File: src/rtl/img_proc_pkg.sv
// Shared definitions for the image pass controller.
// Holds the controller FSM state type and the default parameter values
// used by img_pass_ctrl and its sub-modules.
package img_proc_pkg;

    localparam int unsigned DEF_DATA_W      = 64;
    localparam int unsigned DEF_ADDR_W      = 6;
    localparam int unsigned DEF_NBUF        = 2;
    localparam int unsigned DEF_PASS_W      = 10;
    localparam int unsigned DEF_SYNC_STAGES = 2;

    typedef enum logic [1:0] {
        ST_IDLE  = 2'd0,
        ST_START = 2'd1,
        ST_RUN   = 2'd2
    } pass_state_e;

endpackage

File: src/rtl/key_edge_det.sv
// Pushbutton synchroniser and press detector.
// Ports:
//   clk, rst  - system clock, async active-high reset
//   key_n     - raw active-low pushbutton input (asynchronous)
//   press     - one-cycle pulse on each synchronised falling edge
// The synchroniser and edge-history flops reset to 1 (button released) so
// that leaving reset never looks like a press.
module key_edge_det
    import img_proc_pkg::*;
#(
    parameter int unsigned SYNC_STAGES = DEF_SYNC_STAGES
) (
    input  logic clk,
    input  logic rst,
    input  logic key_n,
    output logic press
);

    logic [SYNC_STAGES-1:0] sync_q;
    logic [SYNC_STAGES-1:0] sync_d;
    logic                   prev_q;
    logic                   prev_d;

    always_comb begin
        sync_d    = sync_q;
        sync_d[0] = key_n;
        for (int unsigned i = 1; i < SYNC_STAGES; i++) begin
            sync_d[i] = sync_q[i-1];
        end
        prev_d = sync_q[SYNC_STAGES-1];
    end

    always_ff @(posedge clk or posedge rst) begin
        if (rst) begin
            sync_q <= '1;
            prev_q <= 1'b1;
        end else begin
            sync_q <= sync_d;
            prev_q <= prev_d;
        end
    end

    assign press = prev_q & ~sync_q[SYNC_STAGES-1];

endmodule

File: src/rtl/img_pass_ctrl.sv
// Multi-pass image filter controller.
// Sequences filter passes that ping-pong through NBUF result buffers: the
// first pass after a restart reads the source ROM, later passes read the
// buffer written by the previous pass.
// Ports:
//   clk, rst                 - system clock, async active-high reset
//   key, button              - active-low pushbuttons (run / restart+latch)
//   sw_kernel, sw_operator   - config switches, latched on restart
//   auto_mode, pass_target   - single step or run pass_target passes
//   flt_done, flt_wr_en      - filter pass-complete pulse and write strobe
//   flt_rd_addr, vga_addr    - filter and display read addresses
//   rom_data, ram_rd_data    - source ROM data and per-buffer read data
//   rd_addr                  - shared ROM/RAM read address
//   ram_wr_en                - one-hot buffer write enable
//   flt_rd_data, vga_data    - current source data to filter / display
//   flt_start, flt_abort     - one-cycle pass start / abort pulses
//   kernel_sel, operator_sel - latched configuration
//   pass_count, busy         - completed passes, pass in progress
module img_pass_ctrl
    import img_proc_pkg::*;
#(
    parameter int unsigned DATA_W      = DEF_DATA_W,
    parameter int unsigned ADDR_W      = DEF_ADDR_W,
    parameter int unsigned NBUF        = DEF_NBUF,
    parameter int unsigned PASS_W      = DEF_PASS_W,
    parameter int unsigned SYNC_STAGES = DEF_SYNC_STAGES
) (
    input  logic                   clk,
    input  logic                   rst,
    input  logic                   key,
    input  logic                   button,
    input  logic                   sw_kernel,
    input  logic                   sw_operator,
    input  logic                   auto_mode,
    input  logic [PASS_W-1:0]      pass_target,
    input  logic                   flt_done,
    input  logic                   flt_wr_en,
    input  logic [ADDR_W-1:0]      flt_rd_addr,
    input  logic [ADDR_W-1:0]      vga_addr,
    input  logic [DATA_W-1:0]      rom_data,
    input  logic [NBUF*DATA_W-1:0] ram_rd_data,
    output logic [ADDR_W-1:0]      rd_addr,
    output logic [NBUF-1:0]        ram_wr_en,
    output logic [DATA_W-1:0]      flt_rd_data,
    output logic [DATA_W-1:0]      vga_data,
    output logic                   flt_start,
    output logic                   flt_abort,
    output logic                   kernel_sel,
    output logic                   operator_sel,
    output logic [PASS_W-1:0]      pass_count,
    output logic                   busy
);

    localparam int unsigned        IDX_W    = (NBUF > 1) ? $clog2(NBUF) : 1;
    localparam logic [IDX_W-1:0]   IDX_LAST = IDX_W'(NBUF - 1);
    localparam logic [PASS_W-1:0]  PASS_MAX = '1;

    logic key_press;
    logic button_press;

    key_edge_det #(.SYNC_STAGES(SYNC_STAGES)) u_key_det (
        .clk   (clk),
        .rst   (rst),
        .key_n (key),
        .press (key_press)
    );

    key_edge_det #(.SYNC_STAGES(SYNC_STAGES)) u_button_det (
        .clk   (clk),
        .rst   (rst),
        .key_n (button),
        .press (button_press)
    );

    pass_state_e       state_q, state_d;
    logic [PASS_W-1:0] pass_count_q, pass_count_d;
    logic [PASS_W-1:0] remaining_q, remaining_d;
    logic [IDX_W-1:0]  src_idx_q, src_idx_d;
    logic [IDX_W-1:0]  dst_idx_q, dst_idx_d;
    logic              kernel_sel_q, kernel_sel_d;
    logic              operator_sel_q, operator_sel_d;

    logic [PASS_W-1:0] run_load;
    logic [PASS_W-1:0] pass_inc;
    logic [PASS_W-1:0] rem_dec;

    always_comb begin
        state_d        = state_q;
        pass_count_d   = pass_count_q;
        remaining_d    = remaining_q;
        src_idx_d      = src_idx_q;
        dst_idx_d      = dst_idx_q;
        kernel_sel_d   = kernel_sel_q;
        operator_sel_d = operator_sel_q;
        flt_abort      = 1'b0;

        run_load = auto_mode ? pass_target : PASS_W'(1);
        pass_inc = pass_count_q + PASS_W'(1);
        rem_dec  = remaining_q - PASS_W'(1);

        case (state_q)
            ST_IDLE: begin
                if (button_press) begin
                    kernel_sel_d   = sw_kernel;
                    operator_sel_d = sw_operator;
                    pass_count_d   = '0;
                    src_idx_d      = '0;
                    dst_idx_d      = '0;
                end else if (key_press && (pass_count_q != PASS_MAX) &&
                             (run_load != '0)) begin
                    remaining_d = run_load;
                    state_d     = ST_START;
                end
            end
            ST_START: begin
                state_d = ST_RUN;
            end
            ST_RUN: begin
                if (flt_done) begin
                    pass_count_d = pass_inc;
                    // The buffer just written becomes the next source, so
                    // src always trails dst by one without any modulo.
                    src_idx_d    = dst_idx_q;
                    dst_idx_d    = (dst_idx_q == IDX_LAST) ? '0
                                                           : dst_idx_q + IDX_W'(1);
                    remaining_d  = rem_dec;
                    if ((rem_dec != '0) && (pass_inc != PASS_MAX)) begin
                        state_d = ST_START;
                    end else begin
                        state_d = ST_IDLE;
                    end
                end else if (button_press) begin
                    flt_abort = 1'b1;
                    state_d   = ST_IDLE;
                end
            end
            default: begin
                state_d = ST_IDLE;
            end
        endcase
    end

    always_ff @(posedge clk or posedge rst) begin
        if (rst) begin
            state_q        <= ST_IDLE;
            pass_count_q   <= '0;
            remaining_q    <= '0;
            src_idx_q      <= '0;
            dst_idx_q      <= '0;
            kernel_sel_q   <= 1'b0;
            operator_sel_q <= 1'b0;
        end else begin
            state_q        <= state_d;
            pass_count_q   <= pass_count_d;
            remaining_q    <= remaining_d;
            src_idx_q      <= src_idx_d;
            dst_idx_q      <= dst_idx_d;
            kernel_sel_q   <= kernel_sel_d;
            operator_sel_q <= operator_sel_d;
        end
    end

    logic [DATA_W-1:0] src_data;

    always_comb begin
        src_data = rom_data;
        if (pass_count_q != '0) begin
            for (int unsigned i = 0; i < NBUF; i++) begin
                if (src_idx_q == IDX_W'(i)) begin
                    src_data = ram_rd_data[i*DATA_W +: DATA_W];
                end
            end
        end
    end

    always_comb begin
        ram_wr_en = '0;
        if ((state_q == ST_RUN) && flt_wr_en) begin
            ram_wr_en[dst_idx_q] = 1'b1;
        end
    end

    assign busy         = (state_q != ST_IDLE);
    assign flt_start    = (state_q == ST_START);
    assign rd_addr      = busy ? flt_rd_addr : vga_addr;
    assign flt_rd_data  = src_data;
    assign vga_data     = src_data;
    assign kernel_sel   = kernel_sel_q;
    assign operator_sel = operator_sel_q;
    assign pass_count   = pass_count_q;

endmodule

File: config.mk
export PLATFORM = ihp-sg13g2
export DESIGN_NAME = img_pass_ctrl
export DESIGN_NICKNAME = d
export VERILOG_FILES = /design/src/rtl/img_proc_pkg.sv /design/src/rtl/key_edge_det.sv /design/src/rtl/img_pass_ctrl.sv
export SDC_FILE = /design/constraint.sdc
export NUM_CORES = 1
export LEC_CHECK = 0
export ABC_AREA = 0
export BUFFER_PORTS_ARGS = -buffer_cell sg13g2_buf_4
export CAP_MARGIN = 20
export CORE_MARGIN = 22
export CORE_UTILIZATION = 37
export DETAILED_ROUTE_END_ITERATION = 7
export PLACE_DENSITY = 0.79
export SETUP_SLACK_MARGIN = 0.3
export SLEW_MARGIN = 20
export SYNTH_ARGS = -nofsm -noshare
export SYNTH_HDL_FRONTEND = slang
export SYNTH_SLANG_ARGS = --single-unit
File: constraint.sdc
create_clock -name clk -period 1.1 [get_ports clk]
set_input_delay 0.11 -clock clk [delete_from_list [all_inputs] [get_ports clk]]
set_output_delay 0.11 -clock clk [all_outputs]
set_load 0.02 [all_outputs]
==> key figures, run 1 <==
STA
  – Slew margin rel.: 0.8690
  – Final-report max-slew violation count: 0
  – Final setup violation count: 147
  – Setup slack after layout: -0.3276 ns
  – RSZ-0062 raised after global routing: true
  – Max Fclk: 700.5 MHz
  – Fin Hold WS: 0.08277 ns
  – Final hold vios: 0
  – Final cycle utilization of the critical path: 1.298
  – Slew at the pin closest to its max-slew limit: 0.3285 ns
  – Minimum clock period: 1.428 ns
  – Max-fanout violation count: 0
  – Clock Skews: 0.01032 ns

Global route
  – First-pass GRT wire length: 50.95 mm
  – Initial antenna violation count: 0
  – Gr ovfl total: 0
  – Number of global-route vias before repair: 5617
  – Largest net degree at the start of global routing: 9
  – Global Route Usage Sum: 0.1529

Worst setup path
  – Crit-path max FO: 8
  – Nature of the critical path endpoint: output port
  – Critical path required time: 0.99 ns
  – Arrival time worst endpoint: 1.32 ns
  – Startpoint types: register
  – Crit path kind: reg2out

Worst hold path
  – Hold/Removal Path Class: in2reg

Logic synthesis
  – Mux cell area share after synthesis: 0.04027
  – Syn Nets: 807
  – Xor/xnor share of the synthesized area: 0.004413
  – Compound-Gate Fraction of Synth Area: 0.2441
  – Seq cells post-synth: 32
  – Syn. warnings: 1
  – Post-synthesis cell count: 584
  – Post-synthesis simple-gate area fraction: 0.3081
  – Syn Area/Cell: 11.27 µm²
  – Seq/Total Area, Yosys: 0.2383
  – Distinct cells, synth: 33
  – Largest family of logic cells by synthesized area: simple AND/OR/NAND/NOR gates
  – Post-Syn Area: 6579 µm²

Pwr
  – Peak supply drop: 29.52 mV
  – Leakage: 396.4 nW
  – P per Cell Area: 1289 nW/µm²

Route
  – Post-route ant nets: 0
  – Via-per-instance ratio: 6.353
  – Via count: 6410
  – Metal2 wire length: 20.57 mm
  – Drt pass-1 iters: 4
  – Drc violations: 0
  – Initial DRC count: 771
  – WL Metal3: 18.38 mm
  – Avg WL per Cell: 42.72 µm
  – Metal4 wire len: 4.011 mm
  – WL final: 43.10 mm

Clock tree
  – CTS tree: done
  – H-tree levels: 3
  – CTS Buf Count: 9
  – Clock sink total: 32
  – Worst-path clk slew: 0.04 ns
  – CTS max path bufs: 2
  – Worst-skew pair later-pin latency: 0.23 ns
  – CTS root buf: buf_4

Final layout
  – Layout cell share with drive strength beyond 1: 0.6353
  – Utilization after layout: 0.8656
  – Non-filler cells, final: 1009
  – Layout Area Growth over Synthesis: 131.4%
  – Layout Nets: 1227
  – Ant diodes: 0

Status
  – Status: complete, but fails checks
  – Violated checks: setup timing

Place
  – RD Place Congestion: 0.7374
  – Port buffer count: 373
  – Placed cell count: 946
  – Post-DP HPWL: 31.36 mm

Floorplan
  – Core Footprint: 17590 µm²
  – I/O pin total: 374
  – Die X: 177.3 µm
  – Initial core utilization: 0.3740
  – TAP cells: 0
  – DIE AREA: 31450 µm²
  – Std-Cell Rows: 35
  – Chip Height: 177.3 µm

Run
  – Max Cap Viol: 0
[cell usage in the layout (no fill, tap or decap), types with 4 or more instances in the layout]
master / n
buf_16: 17
a21oi_2: 69
dfrbpq_2: 13
nor2_2: 65
nor3_1: 4
nor2_1: 16
mux2_1: 8
nand3_1: 11
mux2_2: 6
buf_8: 137
o21ai_1: 16
buf_2: 28
nor3_2: 4
nor2b_1: 69
buf_1: 76
nand2_2: 5
a21oi_1: 77
nand4_1: 9
dfrbpq_1: 19
buf_4: 280
a21o_1: 7
nand2_1: 13
inv_1: 15
and2_1: 5
nor4_2: 4
[critical path: stages, from the launching register on]
cell      delay [ns]
dfrbpq_2        0.20
nor4_2          0.15
nand3_1         0.14
buf_8           0.13
buf_16          0.09
buf_16          0.08
nor2_2          0.08
a21oi_2         0.09
buf_8           0.12
[worst paths after layout]
| path | start | end | slack (ns) | cells past startpoint |
|---|---|---|---|---|
| worst max-delay path | pass_count[2] | vga_data[18] | -0.33 | 8 |
| worst min-delay path | sw_kernel | kernel_sel | 0.08 | 2 |
| worst max register to register | pass_count[3] | remaining_q[8] | -0.24 | 8 |
| min in group asynchronous | rst | state_q[0] | 0.17 | 2 |
| worst min register to register | u_button_det.sync_q[0] | u_button_det.sync_q[1] | 0.20 | 0 |
| max in group asynchronous | rst | remaining_q[1] | 0.62 | 3 |
[metrics by stage]
step / power [mW] / setup slack (ns) / TNS [ns] / cell area [µm²]
after floorplan: 8.750 / -0.05065 / -2.890 / 7441
after global placement: 13.36 / -0.02290 / -0.1053 / 12540
after detailed placement: 13.54 / -0.1064 / -1.178 / 12550
after CTS: 16.38 / -0.2486 / -27.96 / 13940
after global routing: 20.24 / -0.3846 / -45.05 / 15230
final: 19.63 / -0.3276 / -36.14 / 15230
[cells in the mapped netlist]
master    number  area [µm²]
dfrbpq_1      32        1568
inv_1         17       92.53
or2_1          1       9.072
nor4_2         1       21.77
nor3_1         7       63.50
nor2_1        80       580.6
a221oi_1       1       14.52
and4_2         2       32.66
nand2b_1       4       36.29
nor3_2         1       16.33
a21o_1         7       88.91
nor2b_1       71       644.1
or3_1          3       38.10
xnor2_1        2       29.03
nand3_1       11       99.79
nor4_1         6       65.32
o21ai_1       16       145.2
and3_1         4       50.80
mux2_1         8       145.2
nor2_2         1       10.89
buf_1         84       609.6
nand4_1        9       97.98
and4_1         2       29.03
nand3b_1       2       25.40
and2_1         7       63.50
a22oi_1        3       32.55
buf_4          8       116.1
buf_2         19       172.4
and2_2         1       10.89
buf_8          4       94.35
mux2_2         6       119.8
a21oi_1      146        1325
nand2_1       18       130.6
[cells by family after synthesis]
family | Yosys count
muxes | 14
DFF | 32
xor gates and xnor gates | 2
and+or+nand+nor | 231
AOI/OAI and AO/OA | 173
buffers and inverters | 132
[metal layers]
layer   vias up  global-route usage  share of wire
Metal1     2781                   -              -
Metal2     3100              0.3738           0.48
Metal3      510              0.2370           0.43
Metal4       19             0.01689          0.093
Metal5        -            0.002028         0.0033
[cell type report]
class / instances / area (µm²)
Inverter: 17 / 99.79
Fill cell: 503 / 2364
Clock buffer: 16 / 181.4
Timing Repair Buffer: 524 / 8724
Sequential cell: 32 / 1591
Multi-Input combinational cell: 420 / 4630
[power by group]
| group | internal (mW) | switching, mW |
|---|---|---|
| clock | 0.371 | 0.316 |
| sequential | 1.98 | 0.196 |
| combinational | 9.12 | 7.65 |
[repair_timing]
item | in CTS | in global routing
setup buffers | 26 | 19
hold endpoints to repair | 2 | 0
endpoints found under the setup margin | 164 | 169
resized for setup | 148 | 121
pin swaps | 26 | 29
hold buffers | 2 | 0
[registers in the layout, summed over array words and instances (netlist names), 2 cells and up]
register,flops
pass_count,10
remaining_q,10
state_q,2
u_button_det.sync_q,2
u_key_det.sync_q,2
No activity file was read; power rests on OpenSTA's default activity.
==> inputs of run 2 (changes only) <==
--- a/config.mk
+++ b/config.mk
@@ -9,9 +9,10 @@
 export BUFFER_PORTS_ARGS = -buffer_cell sg13g2_buf_4
 export CAP_MARGIN = 20
 export CORE_MARGIN = 22
-export CORE_UTILIZATION = 37
+export CORE_UTILIZATION = 38
+export CTS_BUF_LIST = sg13g2_buf_4
 export DETAILED_ROUTE_END_ITERATION = 7
-export PLACE_DENSITY = 0.79
+export PLACE_DENSITY = 0.81
 export SETUP_SLACK_MARGIN = 0.3
 export SLEW_MARGIN = 20
 export SYNTH_ARGS = -nofsm -noshare
==> key figures, run 2 (same netlist as run 1, synthesis figures left out) <==
Route
  – Initial DRC count: 545
  – Via-per-instance ratio: 6.316
  – Drt pass-1 iters: 5
  – Via count: 6367
  – Avg WL per Cell: 40.61 µm
  – Drc violations: 0
  – WL final: 40.93 mm
  – Post-route ant nets: 0

Floorplan
  – Core Footprint: 16840 µm²
  – TAP cells: 0
  – Die X: 175.6 µm
  – I/O pin total: 374
  – DIE AREA: 30830 µm²
  – Std-Cell Rows: 34
  – Initial core utilization: 0.3906
  – Chip Height: 175.6 µm

Final layout
  – Commonest non-fill, non-tap cell in the layout: buf_4
  – Non-filler cells, final: 1008
  – Ant diodes: 0
  – Layout cell share with drive strength beyond 1: 0.6329
  – Layout Nets: 1226
  – Commonest cells after routing, fill and taps aside: buf_4, buf_8, a21oi_1, a21oi_2
  – Final instance area: 14760 µm²
  – Utilization after layout: 0.8766
  – Layout Area Growth over Synthesis: 124.4%

Place
  – Post-DP HPWL: 30.57 mm
  – Port buffer count: 373
  – Placed cell count: 944
  – Setup WS pre-CTS: -0.07648 ns
  – Area after DPL: 12500 µm²
  – RD Place Congestion: 0.7761

Global route
  – Initial antenna violation count: 0
  – Global Route Usage Sum: 0.1518
  – Number of global-route vias before repair: 5439
  – First-pass GRT wire length: 49.49 mm
  – Gr ovfl total: 0
  – Largest net degree at the start of global routing: 9

Worst setup path
  – Reg2reg setup slack: -0.28 ns
  – Crit-path max FO: 8
  – Crit path kind: reg2out
  – Crit path from: src_idx_q
  – Nature of the critical path endpoint: output port
  – Worst r2r src: pass_count[6]
  – Arrival time worst endpoint: 1.28 ns
  – Startpoint types: register
  – Critical path required time: 0.99 ns

STA
  – Setup slack after layout: -0.2929 ns
  – Final hold vios: 0
  – Fin Hold WS: 0.07904 ns
  – Final-report max-slew violation count: 0
  – Slew at the pin closest to its max-slew limit: 0.2355 ns
  – RSZ-0062 raised after global routing: true
  – Clock Skews: 0.008824 ns
  – Max-fanout violation count: 0
  – Final cycle utilization of the critical path: 1.266
  – Slew margin rel.: 0.9061
  – Minimum clock period: 1.393 ns
  – Final setup violation count: 146
  – Max Fclk: 717.9 MHz
  – Setup_tns: -33.37 ns

Clock tree
  – Clock sink total: 32
  – CTS root buf: buf_4
  – Worst-skew pair later-pin latency: 0.23 ns
  – CTS tree: done
  – H-tree levels: 3
  – CTS Buf Count: 9
  – CTS max path bufs: 2
  – Worst-path clk slew: 0.04 ns

Worst hold path
  – Hold/Removal Path Class: in2reg
  – Hold_sp: sw_operator

Pwr
  – Sequential power share: 0.118
  – Switching pwr: 7.839 mW
  – Tot Pwr: 18.42 mW
  – Sw Share: 0.4256
  – P per Cell Area: 1247 nW/µm²
  – Clock group share of total power: 0.034
  – Leakage: 369.9 nW
  – Internal power: 10.58 mW
  – Logic pwr share: 0.848
  – Peak supply drop: 20.48 mV

Status
  – Violated checks: setup timing
  – Status: complete, but fails checks

Run
  – Max Cap Viol: 0
[run 2: changes by cell type in the layout (fill, tap and decap cells not counted), moves of 5 or more]
cell / previous run / this run
inv_1: 15 / 22
buf_1: 76 / 68
buf_2: 28 / 33
nor2_1: 16 / 21
buf_16: 17 / 4
buf_4: 280 / 289
nor2_2: 65 / 60
[run 2: power by group through the flow]
stage          Sequential (mW)  Combinational [mW]  Clock [mW]
2_1_floorplan             2.14                6.61           0
3_3_place_gp              2.15                11.1           0
3_5_place_dp              2.16                11.2           0
4_1_cts                   2.15                13.3       0.629
5_1_grt                   2.19                16.2       0.683
6_report                  2.17                15.6       0.634
[run 2: per-layer routing]
layer / track usage / up-vias / routed length, µm
Metal1: - / 2777 / -
Metal2: 0.3745 / 3065 / 19600
Metal3: 0.2382 / 491 / 17640
Metal4: 0.006352 / 34 / 3234
Metal5: 0.004237 / - / 457
[run 2: area by class of cell]
cell class | instances | area, µm²
repair buffers | 523 | 8279
multi-input cells | 420 | 4625
inverters | 17 | 99.79
fillers | 452 | 2077
clock inverters | 7 | 38.10
flip-flops and latches | 32 | 1591
clock buffers | 9 | 130.6
[run 2: critical path: stages, from the launching register on]
cell and delay (ns):
dfrbpq_2 0.22, buf_8 0.08, buf_2 0.12, buf_2 0.17
nor2b_1 0.08, a21oi_1 0.13, a21oi_2 0.14, buf_8 0.11
[run 2: final timing paths]
kind                                           to  cells after the start
max in group asynchronous               dst_idx_q                      3
setup reg to reg                   remaining_q[2]                      8
hold / removal                       operator_sel                      2
hold reg to reg            u_button_det.sync_q[1]                      0
min in group asynchronous          remaining_q[4]                      2
setup / recovery                     vga_data[12]                      7
[run 2: what timing repair did]
item	CTS	global route
setup buffers	26	20
endpoints found under the setup margin	167	169
gates cloned	0	0
gates resized for setup	140	102
hold endpoints to repair	2	0
pin swaps	30	31
hold buffers	2	0
==> inputs of run 3 (changes only) <==
--- a/config.mk
+++ b/config.mk
@@ -8,11 +8,13 @@
 export ABC_AREA = 0
 export BUFFER_PORTS_ARGS = -buffer_cell sg13g2_buf_4
 export CAP_MARGIN = 20
+export CELL_PAD_IN_SITES_DETAIL_PLACEMENT = 1
+export CELL_PAD_IN_SITES_GLOBAL_PLACEMENT = 1
 export CORE_MARGIN = 22
-export CORE_UTILIZATION = 38
+export CORE_UTILIZATION = 25
 export CTS_BUF_LIST = sg13g2_buf_4
 export DETAILED_ROUTE_END_ITERATION = 7
-export PLACE_DENSITY = 0.81
+export PLACE_DENSITY = 0.91
 export SETUP_SLACK_MARGIN = 0.3
 export SLEW_MARGIN = 20
 export SYNTH_ARGS = -nofsm -noshare
==> key figures, run 3 (same netlist as run 1, synthesis figures left out) <==
Worst setup path
  – Crit-path max FO: 8
  – Nature of the critical path endpoint: output port
  – Reg2reg setup slack: -0.21 ns
  – Worst r2r src: state_q[1]
  – Reg-to-Reg End: remaining_q[6]
  – Startpoint types: register
  – Crit path kind: reg2out
  – Critical path required time: 0.99 ns
  – Arrival time worst endpoint: 1.34 ns
  – Cell count of the worst reg-to-reg path: 9

Clock tree
  – Clock sink total: 32
  – Worst-skew pair later-pin latency: 0.23 ns
  – CTS Buf Count: 9
  – Worst-path clk slew: 0.04 ns
  – CTS root buf: buf_4
  – CTS max path bufs: 2
  – CTS tree: done
  – H-tree levels: 3

Worst hold path
  – Hold_sp: sw_operator
  – Hold Path Depth: 2
  – Worst Hold Endpoint: operator_sel
  – Hold/Removal Path Class: in2reg

Floorplan
  – Std-Cell Rows: 42
  – I/O pin total: 374
  – DIE AREA: 42530 µm²
  – Initial core utilization: 0.2562
  – Core Footprint: 25680 µm²
  – Chip Height: 206.2 µm
  – Die X: 206.2 µm
  – TAP cells: 0

Pwr
  – Leakage: 756.2 nW
  – Tot Pwr: 19.26 mW
  – Peak supply drop: 33.72 mV
  – P per Cell Area: 1279 nW/µm²

STA
  – Max Fclk: 690.3 MHz
  – Max-fanout violation count: 0
  – Final setup violation count: 159
  – Slew at the pin closest to its max-slew limit: 0.2526 ns
  – Clock Skews: 0.008882 ns
  – Minimum clock period: 1.449 ns
  – Slew margin rel.: 0.8993
  – RSZ-0062 raised after global routing: true
  – Setup slack after layout: -0.3486 ns
  – Final hold vios: 0
  – Fin Hold WS: 0.07393 ns
  – Setup_tns: -38.73 ns
  – Final cycle utilization of the critical path: 1.317
  – Final-report max-slew violation count: 0

Global route
  – Initial antenna violation count: 0
  – Number of global-route vias before repair: 5882
  – Global Route Usage Sum: 0.1298
  – Largest net degree at the start of global routing: 9
  – Gr ovfl total: 0
  – First-pass GRT wire length: 58.12 mm

Place
  – Port buffer count: 373
  – RD Place Congestion: 0.7279
  – Post-DP HPWL: 33.60 mm
  – Area after DPL: 12540 µm²

Final layout
  – Commonest cells after routing, fill and taps aside: buf_4, buf_8, a21oi_1, a21oi_2
  – Utilization after layout: 0.5865
  – Area of the multi-input gates: 4670 µm²
  – Final instance area: 15060 µm²
  – Layout Nets: 1221
  – # fillers: 1690
  – Layout Area Growth over Synthesis: 129.0%
  – Commonest non-fill, non-tap cell in the layout: buf_4
  – Register area: 1591 µm²
  – Ant diodes: 0
  – Layout cell share with drive strength beyond 1: 0.6580

Route
  – Post-route ant nets: 0
  – Drc violations: 0
  – Avg WL per Cell: 47.94 µm
  – WL final: 48.08 mm
  – Initial DRC count: 528
  – Via count: 6179
  – Drt pass-1 iters: 4
  – Via-per-instance ratio: 6.161

Run
  – Max Cap Viol: 0

Status
  – Violated checks: setup timing
  – Status: complete, but fails checks
[run 3: cell types whose count changed in the layout (fill, tap and decap cells not counted), moves of 4 or more]
cell | before | now
a21oi_1 | 77 | 73
buf_1 | 68 | 51
buf_4 | 289 | 277
nor2_1 | 21 | 15
nor2_2 | 60 | 66
buf_8 | 136 | 159
a21oi_2 | 69 | 73
[run 3: worst max-delay path, cell delays in order, from the launching register on]
cell      delay (ns)
dfrbpq_2        0.20
nor4_2          0.15
nand3_1         0.15
buf_8           0.13
buf_8           0.10
nor2_1          0.14
a21oi_2         0.12
buf_8           0.12
[run 3: layout make-up]
| type | count | share of cell area |
|---|---|---|
| inverter | 17 | 0.006625 |
| clock buffer | 9 | 0.008673 |
| timing repair buffer | 518 | 0.5665 |
| multi-input combinational | 420 | 0.3100 |
| clock inverter | 7 | 0.002530 |
| sequential | 32 | 0.1056 |
[run 3: worst max path at each step]
stage | from | to | slack, ns | cells after the start
CTS | pass_count[2] | vga_data[28] | -0.26 | 7
global placement | pass_count[4] | vga_data[62] | 0.006 | 7
global route | pass_count[2] | vga_data[31] | -0.44 | 7
detailed placement | src_idx_q | vga_data[0] | -0.11 | 7
finish | pass_count[4] | flt_rd_data[31] | -0.35 | 7
floorplan | pass_count[2] | vga_data[43] | -0.05 | 8
[run 3: report_power, final]
| group | total [mW] | internal [mW] | switching (mW) |
|---|---|---|---|
| Clock | 0.645 | 0.319 | 0.326 |
| Sequential | 2.18 | 1.98 | 0.204 |
| Combinational | 16.4 | 8.65 | 7.79 |
[run 3: repair_timing]
action | in CTS | in global routing
endpoints found under the setup margin | 170 | 174
setup buffers | 23 | 13
pin swaps | 32 | 27
gates resized for setup | 194 | 93
endpoints found under the hold margin | 2 | 0
hold buffers | 2 | 0
[run 3: routing by layer]
metal	track usage	vias to the layer above	wire length [µm]
Metal3	0.2098	342	21410
Metal5	0.001153	-	153
Metal1	-	2762	-
Metal4	0.007224	12	2857
Metal2	0.3128	3063	23670
[run 3: metrics by stage]
step,worst slack [ns],instances
after floorplan,-0.05065,584
after detailed placement,-0.1052,949
final,-0.3486,1003
after global routing,-0.4378,1003
after CTS,-0.2621,990
after global placement,0.006327,946
